===== src/rtl/pb_sequencer.sv =====
// pb_sequencer: synchronize, debounce and edge-detect four pushbuttons and sequence ALU operand entry
module pb_sequencer #(
  parameter int DebounceCycles = 1000,
  parameter int CntWidth = 10
) (
  input  logic       clk,
  input  logic       rst,
  input  logic [3:0] pb,
  output logic       en_a,
  output logic       en_b,
  output logic       out_en,
  output logic       clr,
  output logic [1:0] state,
  output logic [3:0] pb_level
);
  typedef enum logic [1:0] {WAIT_A = 2'd0, WAIT_B = 2'd1, WAIT_OP = 2'd2, SHOW = 2'd3} state_t;
  localparam logic [CntWidth-1:0] Last = CntWidth'(DebounceCycles - 1);
  logic [3:0] sync1, sync2, lvl, lvl_d, press;
  logic [CntWidth-1:0] cnt [4];
  state_t cur, nxt;
  logic nxt_a, nxt_b, nxt_out, nxt_clr;
  // two-flop synchronizer for the raw buttons and one-cycle delay of the debounced level
  always_ff @(posedge clk or posedge rst)
    if (rst) begin
      sync1 <= '0;
      sync2 <= '0;
      lvl_d <= '0;
    end else begin
      sync1 <= pb;
      sync2 <= sync1;
      lvl_d <= lvl;
    end
  // accept a new level only after it has differed from the current one for DebounceCycles cycles
  always_ff @(posedge clk or posedge rst)
    if (rst) begin
      lvl <= '0;
      for (int i = 0; i < 4; i++) cnt[i] <= '0;
    end else begin
      for (int i = 0; i < 4; i++)
        if (sync2[i] != lvl[i]) begin
          if (cnt[i] == Last) begin
            lvl[i] <= sync2[i];
            cnt[i] <= '0;
          end else cnt[i] <= cnt[i] + 1'b1;
        end else cnt[i] <= '0;
    end
  assign press = lvl & ~lvl_d;
  // state register and registered one-cycle pulses
  always_ff @(posedge clk or posedge rst)
    if (rst) begin
      cur <= WAIT_A;
      en_a <= 1'b0;
      en_b <= 1'b0;
      out_en <= 1'b0;
      clr <= 1'b0;
    end else begin
      cur <= nxt;
      en_a <= nxt_a;
      en_b <= nxt_b;
      out_en <= nxt_out;
      clr <= nxt_clr;
    end
  // clear overrides everything; otherwise only the press valid in the current state acts
  always_comb begin
    nxt = cur;
    nxt_a = 1'b0;
    nxt_b = 1'b0;
    nxt_out = 1'b0;
    nxt_clr = 1'b0;
    if (press[3]) begin
      nxt_clr = 1'b1;
      nxt = WAIT_A;
    end else
      case (cur)
        WAIT_A: if (press[0]) begin
          nxt_a = 1'b1;
          nxt = WAIT_B;
        end
        WAIT_B: if (press[1]) begin
          nxt_b = 1'b1;
          nxt = WAIT_OP;
        end
        WAIT_OP: if (press[2]) begin
          nxt_out = 1'b1;
          nxt = SHOW;
        end
        default: if (press[2]) nxt_out = 1'b1;
        else if (press[0]) begin
          nxt_a = 1'b1;
          nxt = WAIT_B;
        end
      endcase
  end
  assign state = cur;
  assign pb_level = lvl;
endmodule


===== config.mk =====
export PLATFORM = asap7
export DESIGN_NAME = pb_sequencer
export DESIGN_NICKNAME = d
export VERILOG_FILES = /design/src/rtl/pb_sequencer.sv
export SDC_FILE = /design/constraint.sdc
export NUM_CORES = 1
export LEC_CHECK = 0
export ABC_AREA = 1
export BUFFER_PORTS_ARGS = -buffer_cell BUFx2_ASAP7_75t_R
export CAP_MARGIN = 20
export CORE_MARGIN = 1
export CORE_UTILIZATION = 45
export CORNER = WC
export CTS_BUF_LIST = BUFx4_ASAP7_75t_R BUFx8_ASAP7_75t_R
export DETAILED_ROUTE_END_ITERATION = 10
export GPL_TIMING_DRIVEN = 0
export PLACE_DENSITY = 0.73
export SETUP_SLACK_MARGIN = 20.0
export SLEW_MARGIN = 10
export SYNTH_ARGS = -nofsm -noshare
export SYNTH_HDL_FRONTEND = slang
export SYNTH_SLANG_ARGS = --single-unit

===== constraint.sdc =====
# times in ps, capacitances in fF
create_clock -name clk -period 415 [get_ports clk]
set_input_delay 41.5 -clock clk [delete_from_list [all_inputs] [get_ports clk]]
set_output_delay 41.5 -clock clk [all_outputs]
set_load 5 [all_outputs]

* Word-level counts from Yosys, hierarchy flattened
Index checks and enable logic that the tools add are counted.
Widths: inputs -> output; s select.
** Cells by class
- Add/sub/neg operators :: 4
- Equal/unequal tests :: 13
- Muxes and demuxes :: 25
- Bitwise operators :: 2
- Reductions and logical operators :: 8
** Operator list (number)
- $mux 10 :: 8
- $add 10x1->10 const B :: 4
- $eq 10x10->1 const B :: 4
- $mux 1 :: 10
- $mux 2 :: 5
- $reduce_and 2->1 :: 4
- $ne 3x3->1 const B :: 2
- $pmux 2 s3 :: 1
- $ne 5x1->1 const B :: 1
- $and 4x4->4 :: 1
- $ne 1x1->1 :: 4
- $not 4->4 :: 1
- $reduce_or 2->1 :: 2
- $reduce_and 3->1 :: 1
- $eq 2x1->1 const B :: 1
- $eq 2x2->1 const B :: 1
- $logic_not 2->1 :: 1
- $pmux 1 s2 :: 1
** Word-level totals
- Flip-flop bits (word level) :: 62

* Longest topological paths before layout
Gate-level depths: netlist of the first run.
- Depth in word-level cells :: 6
- Mapped depth :: 7
- Depth with buffers taken out :: 7

* Worst setup path after synthesis of the first run
OpenSTA, ideal clock, no wires.
- Path type :: register to register
- Start point :: register cur[1] (netlist: state[1])
- End point :: register cur[1] (netlist: state[1])
- Setup time :: 36.5 ps
- Data arrival time :: 323.1 ps
- Path slack :: 55.3 ps
- Cell stages (with the launch flop) :: 7
- Buffers on the path :: 0
- Period minus slack after synthesis :: 359.7 ps
- Cell sequence :: DFFASRHQNx1 -> INVx2 -> NOR2x2 -> NOR3x1 -> AND2x2 -> OAI21x1 -> NAND2x2
** On the way
- Word-level cells in the longest chain between the ends :: 4
- Elaborated cells between the ends (all ways) :: 11
- Classes of those cells :: eq/ne (5); mux (4); reduce/logical (2)
** RTL lines
- start: declaration :: line 20 : state_t cur, nxt;
- start signal: assignment :: line 57 : cur <= nxt;
- $mux 2 (2 in series)
- $pmux 2 s3 :: line 74 : case (cur)
- $mux 2 :: line 70 : if (press[3]) begin
Parallel ways exist; a longest one is shown, timed or not. The select of a mux whose other input is x is not followed.
A chain may end at the register's enable or synchronous reset.

* Worst setup path after layout of the first run
- Start point :: register cnt[21] (netlist bit)
- End point :: register cnt[26] (netlist bit)
** On the way
- Word-level cells in the longest chain between the ends :: 3
- Elaborated cells between the ends (all ways) :: 4
- Classes of those cells :: add/sub (1); eq/ne (1); mux (2)
** RTL lines
- start: declaration :: line 19 : logic [CntWidth-1:0] cnt [4];
- start signal: indexed assignment :: line 44 : end else cnt[i] <= cnt[i] + 1'b1;
- $add 10x1->10 or $eq 10x10->1 (tied branches) :: line 44, 41
- $mux 10 * :: line 41 : if (cnt[i] == Last) begin
- $mux 10 * :: line 40 : if (sync2[i] != lvl[i]) begin
Every way passes the cells marked *; elsewhere a longest branch is shown, timed or not.

==> run_results.csv, run 1 <==
group,metric,value,unit
status,status,"completed",
clocking,tritoncts,"built",
critical_path,worstSetupEndpointType,"flop",
timing,final-hold-violation-count,0,
clocking,clkSlewWorstSetupHoldPaths,33,ps
critical_path,worstSetupStartpointType,"flop",
global_route,global_route.usage.total,5.838,%
pwr,power.share.clock,48.1,%
critical_path,rr_endpoint,"cnt[26]",
critical_path,cp_data_required_time,473,ps
pwr,power.share.combinational,9.2,%
timing,finalHoldWorstSlack,18.94,ps
hold_path,timing.hold.worst.class,"primary input to async pin",
timing,final_period_minus_worst_setup_slack,360.6,ps
layout,flow.area_growth_from_synthesis,19.50,%
yosys,synth.ff_latch_count,62,
placement,dp_hpwl,499.5,um
critical_path,crit_path_cell_trace,"NOR2x2 -> NAND2x1 -> INVx1 -> NAND2x1 -> XNOR2x2 -> NOR2x1",
critical_path,slowest_stage,"DFFASRHQNx1_ASAP7_75t_R",
run,cap_viol_max_count,0,
layout,n_fill_cell,542,
floorplan,start_util,46.36,%
critical_path,r2r_slack,54,ps
yosys,synthTopCellsByArea,"DFFASRHQNx1_ASAP7_75t_R (50%), NOR2x1_ASAP7_75t_R (8.7%), NAND2x1_ASAP7_75t_R (5.7%), INVx1_ASAP7_75t_R (4.8%), AOI21x1_ASAP7_75t_R (4.2%)",
critical_path,cp_bufs_invs,1,
layout,antenna_cells,0,
placement,post-place-ws,59.73,ps
layout,final_layout_size_suffix_gt1_share,24.65,%
yosys,post-synth-top-area-cell,"DFFASRHQNx1_ASAP7_75t_R",
placement,placed_inst_area,53.80,um^2
floorplan,die-width,12.25,um
placement,globalplace.congestion,0.5277,
yosys,synth_flop_cell,"DFFASRHQNx1_ASAP7_75t_R",
route,route.detailed.wl_per_inst,1.282,um
layout,core_occupancy_in_the_finished_layout,55.40,%
route,wl_m2,258,um
yosys,synth_cell_types,25,
yosys,syn_inst,318,
critical_path,worst_reg2reg_startpoint,"cnt[21]",
timing,timing.final.setup_violations,0,
floorplan,rows,37,
critical_path,timing.setup.critical_path_class,"flop to flop",
route,drtAntennaViolNets,0,
clocking,clkSinkCount,62,
timing,final_max_slew_viols,0,
clocking,clock_tree.buffer_depth,2,
floorplan,fp.dieArea,150.0,um^2
floorplan,fp.dieH,12.25,um
layout,seqCellArea,23.50,um^2
route,vias,2780,
critical_path,critPathMaxStageDelay,107,ps
route,drtIter0Drc,58,
route,drc_violation_count_after_routing,0,
layout,final_nets,427,
pwr,power_switching,0.00006663,W
floorplan,boundaryPins,16,
yosys,synth_area_per_cell,0.1486,um^2
global_route,grt_max_degree,26,
timing,worst_max_slew_margin_expressed_relative_to_the_limit,64.40,%
critical_path,kind_of_cell_adding_the_most_delay_to_the_critical_path,"simple AND/OR/NAND/NOR gates",
timing,worst_clock_skew,5.893,ps
timing,post-route-worst-setup-slack,54.39,ps
clocking,cts_buffer_count,9,
pwr,power_density,3665,nW/um^2
yosys,synth.yosys.seq_area_share,49.72,%
critical_path,r2r_cells,6,
clocking,root_buffer,"BUFx4_ASAP7_75t_R",
layout,multi_input_area,20.89,um^2
clocking,clock_tree.htree_level_count,3,
yosys,syn_area,47.27,um^2
critical_path,max_fanout_on_critical_path,5,
timing,max_freq,2.773,GHz
clocking,worst_skew_pair.late_latency,90,ps
placement,buffer_ports.inserted,15,
pwr,ir_drop,1.179,mV
floorplan,coreArea,102.0,um^2
yosys,ys.warnings.count,1,
route,avgViaCountPerCell,5.560,
route,dr.pass1.iters,3,
pwr,switching_share,32.19,%
global_route,grt.overflow.total,0,
route,routed_wirelength,641,um
pwr,power.share.sequential,42.7,%
layout,mostFrequentLayoutCells,"DFFASRHQNx1_ASAP7_75t_R (62), TIEHIx1_ASAP7_75t_R (62), INVx1_ASAP7_75t_R (51)",
yosys,async_set_or_reset_register_ratio_after_synthesis,100.0,%
timing,final.period_utilization,86.89,%
yosys,post-synth-top-area-fraction,49.72,%
route,wl_m4,41,um
route,detailroute.wirelength.m3,323,um
pwr,cellLeakagePower,528.2,nW
timing,worst_slew_pin_slew,113.9,ps
layout,finish.instance_area,56.48,um^2
global_route,via_count_of_the_first_global_routing_pass,2674,
critical_path,worst_ep_arrival_time,418,ps
global_route,grt_pass1_wl,1147,um
pwr,internal_power_of_the_cells,0.0001399,W
timing,unrepaired_setup_endpoints_after_global_routing,"no",
critical_path,cpMostUsedCell,"NAND2x1_ASAP7_75t_R",
-- what timing repair did --
item	4_1_cts	5_1_grt
hold buffers	14	0
setup buffers	0	0
hold endpoints to repair	19	0
gates resized for setup	0	0
-- routing by layer --
metal | up-vias | global-route usage (%) | share of wire [%]
M5 | 0 | 2.543 | 2.8
M4 | 18 | 2.005 | 6.4
M3 | 78 | 11.54 | 50
M2 | 1563 | 12.66 | 40
M7 | - | 0 | 0
M6 | 0 | 0 | 0
M1 | 1121 | - | -
-- sequential cells by signal, indices dropped and copies added, names as in the netlist --
| name | count |
|---|---|
| sync2 | 4 |
| clr | 1 |
| pb_level | 4 |
| state | 2 |
| sync1 | 4 |
| en_a | 1 |
| out_en | 1 |
| lvl_d | 4 |
| cnt | 40 |
| en_b | 1 |
-- tightest hold or removal path: stages --
cell and delay (ps):
BUFx2_ASAP7_75t_R 23, BUFx2_ASAP7_75t_R 26, BUFx2_ASAP7_75t_R 29, INVx3_ASAP7_75t_R 38
-- cell usage after synthesis (4+ instances only) --
master                   count
NOR2x1_ASAP7_75t_R          47
AO21x1_ASAP7_75t_R           4
DFFASRHQNx1_ASAP7_75t_R     62
NOR2x2_ASAP7_75t_R           9
INVx1_ASAP7_75t_R           52
NAND2x2_ASAP7_75t_R          7
AOI21x1_ASAP7_75t_R         17
AND2x2_ASAP7_75t_R          10
NAND2x1_ASAP7_75t_R         31
AND3x1_ASAP7_75t_R          19
INVx2_ASAP7_75t_R            8
NOR3x1_ASAP7_75t_R           6
OA21x2_ASAP7_75t_R           8
OAI21x1_ASAP7_75t_R         11
NAND3x1_ASAP7_75t_R          8
XOR2x2_ASAP7_75t_R           5
XNOR2x2_ASAP7_75t_R          6
-- metrics by stage --
step,cells,total power [W],TNS [ps]
2_1_floorplan,379,0.0001045,0
3_5_place_dp,470,0.0001081,0
4_1_cts,500,0.0002082,0
5_1_grt,500,0.0002142,0
3_3_place_gp,468,0.0001064,-780.0
6_report,500,0.0002070,0
-- area by class of cell --
cell class	instances	share of cell area (%)
clock inverter	5	0.6970
timing repair buffer	31	4.775
sequential	62	41.61
clock buffer	11	2.246
tap	74	3.820
tie	62	4.801
buffer	1	0.1549
multi-input combinational	194	36.99
inverter	60	4.904
-- cell families after synthesis --
logic type | count (synthesis) | share of synthesized area [%]
simple gates | 141 | 30.54
flops | 62 | 49.72
buf+inv | 61 | 5.984
compound gates | 42 | 9.932
xor+xnor | 11 | 3.732
other cells | 1 | 0.09254
-- worst max-delay path by stage --
stage	from	end	slack (ps)	cells past startpoint
global placement	rst	cnt[33]	-14	2
global route	cnt[21]	cnt[26]	39	6
CTS	cnt[21]	cnt[26]	51	6
floorplan	state[1]	state[1]	55	6
detailed placement	cnt[16]	cnt[17]	60	6
finish	cnt[21]	cnt[26]	54	6
-- power by group through the flow --
| stage | logic, W | clock network [W] | registers [W] |
|---|---|---|---|
| finish | 0.0000190 | 0.0000995 | 0.0000885 |
| global route | 0.0000204 | 0.000105 | 0.0000886 |
| CTS | 0.0000190 | 0.000101 | 0.0000885 |
| detailed placement | 0.0000173 | 0 | 0.0000908 |
| global placement | 0.0000155 | 0 | 0.0000909 |
| floorplan | 0.0000138 | 0 | 0.0000906 |
(Power assumes the default switching activity.)
==> run 2: changes to the inputs <==
ABC_AREA = not set   (was 1)
CORE_MARGIN = 1.5   (was 1)
CORE_UTILIZATION = 30   (was 45)
PLACE_DENSITY = 0.56   (was 0.73)
==> run 2 against run 1 <==
  * Sequential power barely moved
  * Core utilization decreased by 15 points
  * Register-to-register slack worse by 30 ps
  * First-iteration DRC count is 72% higher
  * Wire length up 0.16%
  * Count of clock-buffer cells in the layout up 2
  * Cell area fell by 7.1%
  * Critical endpoint is now cnt[27]
  * Total power grew 4.6%
  * Sequential share of layout area up 3.2 points
  * Combinational power is 18% higher
  * Non-clock buffer count increased by 43
  * Flip-flop and latch count is the same
==> run_results.csv, run 2 <==
group,metric,value,unit
status,status,"completed",
critical_path,crit_path_cell_trace,"OR5x1 -> BUFx3 -> BUFx3 -> OR3x1 -> NAND2x1 -> AND3x1",
critical_path,slowest_stage,"DFFASRHQNx1_ASAP7_75t_R",
critical_path,max_fanout_on_critical_path,7,
yosys,list_of_most_frequent_post_synthesis_cells,"DFFASRHQNx1_ASAP7_75t_R (62), NAND2x1_ASAP7_75t_R (29), INVx1_ASAP7_75t_R (23), AND3x1_ASAP7_75t_R (20), AND2x2_ASAP7_75t_R (18)",
layout,multi_input_area,14.87,um^2
yosys,synth_cell_types,25,
timing,unrepaired_setup_endpoints_after_global_routing,"yes",
floorplan,fp.dieArea,212.3,um^2
timing,final-hold-violation-count,0,
clocking,cts_buffer_count,9,
route,drc_violation_count_after_routing,0,
yosys,ys.warnings.count,1,
layout,seqCellArea,23.50,um^2
layout,mostFrequentLayoutCell,"BUFx2_ASAP7_75t_R",
layout,mostFrequentLayoutCells,"BUFx2_ASAP7_75t_R (67), DFFASRHQNx1_ASAP7_75t_R (62), TIEHIx1_ASAP7_75t_R (62)",
layout,regMostFlops,"cnt",
route,route.detailed.wl_per_inst,1.372,um
timing,final_max_slew_viols,0,
clocking,clkSinkCount,62,
yosys,syn_area,40.17,um^2
layout,final_layout_size_suffix_gt1_share,36.98,%
clocking,root_buffer,"BUFx4_ASAP7_75t_R",
yosys,syn_inst,239,
placement,globalplace.congestion,0.5003,
placement,dp_hpwl,427.2,um
yosys,synth_flop_cell,"DFFASRHQNx1_ASAP7_75t_R",
route,drtIter0Drc,100,
critical_path,critPathMaxStageDelay,108,ps
route,detailroute.wirelength.m3,312,um
critical_path,worstSetupEndpointType,"flop",
clocking,clock_tree.htree_level_count,3,
yosys,synth.yosys.seq_area_share,58.51,%
clocking,worst_skew_pair.late_latency,89,ps
run,cap_viol_max_count,0,
pwr,power_density,4127,nW/um^2
timing,worst_max_slew_margin_expressed_relative_to_the_limit,72.02,%
global_route,grt_max_degree,28,
layout,flow.area_growth_from_synthesis,30.67,%
timing,worst_slew_pin_slew,89.53,ps
floorplan,fp.dieH,14.57,um
placement,buffer_ports.inserted,15,
floorplan,start_util,30.65,%
timing,final_period_minus_worst_setup_slack,391.0,ps
layout,n_fill_cell,675,
critical_path,cpMostUsedCell,"BUFx3_ASAP7_75t_R",
route,routed_wirelength,642,um
timing,max_freq,2.558,GHz
route,vias,2622,
global_route,via_count_of_the_first_global_routing_pass,2454,
yosys,synth.ff_latch_count,62,
timing,worst_clock_skew,5.227,ps
global_route,global_route.usage.total,3.971,%
critical_path,worstSetupStartpointType,"flop",
clocking,clock_tree.buffer_depth,2,
yosys,post-synth-top-area-fraction,58.51,%
pwr,cellLeakagePower,530.2,nW
layout,core_occupancy_in_the_finished_layout,40.05,%
floorplan,boundaryPins,16,
timing,finalHoldWorstSlack,18.03,ps
critical_path,cp_data_required_time,476,ps
layout,final_nets,385,
global_route,grt.overflow.total,0,
yosys,synth_area_per_cell,0.1681,um^2
floorplan,die-width,14.57,um
route,avgViaCountPerCell,5.603,
critical_path,timing.setup.critical_path_class,"flop to flop",
yosys,synth_most_common_cell,"DFFASRHQNx1_ASAP7_75t_R",
route,drtAntennaViolNets,0,
yosys,synthTopCellsByArea,"DFFASRHQNx1_ASAP7_75t_R (59%), NAND2x1_ASAP7_75t_R (6.3%), XOR2x2_ASAP7_75t_R (5.2%), AND3x1_ASAP7_75t_R (4.4%), AND2x2_ASAP7_75t_R (3.9%)",
yosys,async_set_or_reset_register_ratio_after_synthesis,100.0,%
global_route,grt_pass1_wl,1096,um
route,wl_m4,40,um
floorplan,rows,42,
hold_path,timing.hold.worst.class,"primary input to async pin",
layout,largest_reg_flops,40,
route,wl_m2,273,um
timing,timing.final.setup_violations,0,
clocking,tritoncts,"built",
route,dr.pass1.iters,3,
pwr,ir_drop,1.004,mV
critical_path,worst_ep_arrival_time,452,ps
floorplan,coreArea,131.0,um^2
layout,antenna_cells,0,
timing,final.period_utilization,94.21,%
yosys,post-synth-top-area-cell,"DFFASRHQNx1_ASAP7_75t_R",
clocking,clkSlewWorstSetupHoldPaths,32,ps
## run 2: critical path: cells and delay by family (launching register included)
family,cells,cell delay [ps]
buffers and inverters,2,68
DFF,1,108
and+or+nand+nor,4,186
## run 2: routing by layer
layer  vias up  track usage, %  part of all wire [%]
M7           -               0                     0
M6           0               0                     0
M5           0           1.776                   2.5
M4          16           1.414                   6.2
M3          80           7.378                    49
M2        1504           9.007                    43
M1        1022               -                     -
## run 2: worst paths after layout
kind,from,end,slack (ps),cells after the start
setup / recovery,cnt[20],cnt[27],24,6
hold / removal,rst,cnt[18],18,4
setup reg to reg,cnt[20],cnt[27],24,6
hold reg to reg,sync1[3],sync2[3],65,1
max in group asynchronous,rst,cnt[28],268,6
min in group clk,pb[3],sync1[3],29,4
## run 2: cells by family after synthesis
kind of cell | count (synthesis) | synth area share (%)
DFF | 62 | 58.51
and+or+nand+nor | 108 | 24.75
other | 1 | 0.1089
xor gates and xnor gates | 14 | 5.590
AOI/OAI and AO/OA | 24 | 6.679
buffers and inverters | 30 | 4.356
## run 2: timing repair
action                     4_1_cts  5_1_grt
pin swaps                       10        6
setup endpoints to repair        7        7
hold buffers                    10        4
gates resized for setup          0        1
hold endpoints to repair        17        4
setup buffers                   30        9
## run 2: metrics by stage
| step | instance area [um^2] | std cells | TNS [ps] | worst slack (ps) | power (W) |
|---|---|---|---|---|---|
| 2_1_floorplan | 42.84 | 300 | 0 | 11.43 | 0.0001046 |
| 3_5_place_dp | 47.05 | 401 | -0.9556 | -0.9556 | 0.0001084 |
| 5_1_grt | 52.49 | 468 | 0 | 11.90 | 0.0002256 |
| 6_report | 52.49 | 468 | 0 | 24.01 | 0.0002166 |
| 3_3_place_gp | 46.38 | 399 | -1037 | -18.86 | 0.0001067 |
| 4_1_cts | 51.66 | 456 | 0 | 18.72 | 0.0002172 |
## run 2: final cells by class
cell class,count,share of cell area (%)
Buffer,5,0.8611
Clock buffer,13,3.083
Clock inverter,3,0.3611
Inverter,23,1.972
Multi-Input combinational cell,146,28.33
Sequential cell,62,44.78
Tap cell,84,4.667
Tie cell,62,5.167
Timing Repair Buffer,70,10.78
## run 2: where the power goes
group          internal, W  switching [W]   total, W
sequential       0.0000863     0.00000238  0.0000888
combinational    0.0000109      0.0000112  0.0000225
clock            0.0000574      0.0000480   0.000105
total             0.000155      0.0000615   0.000217
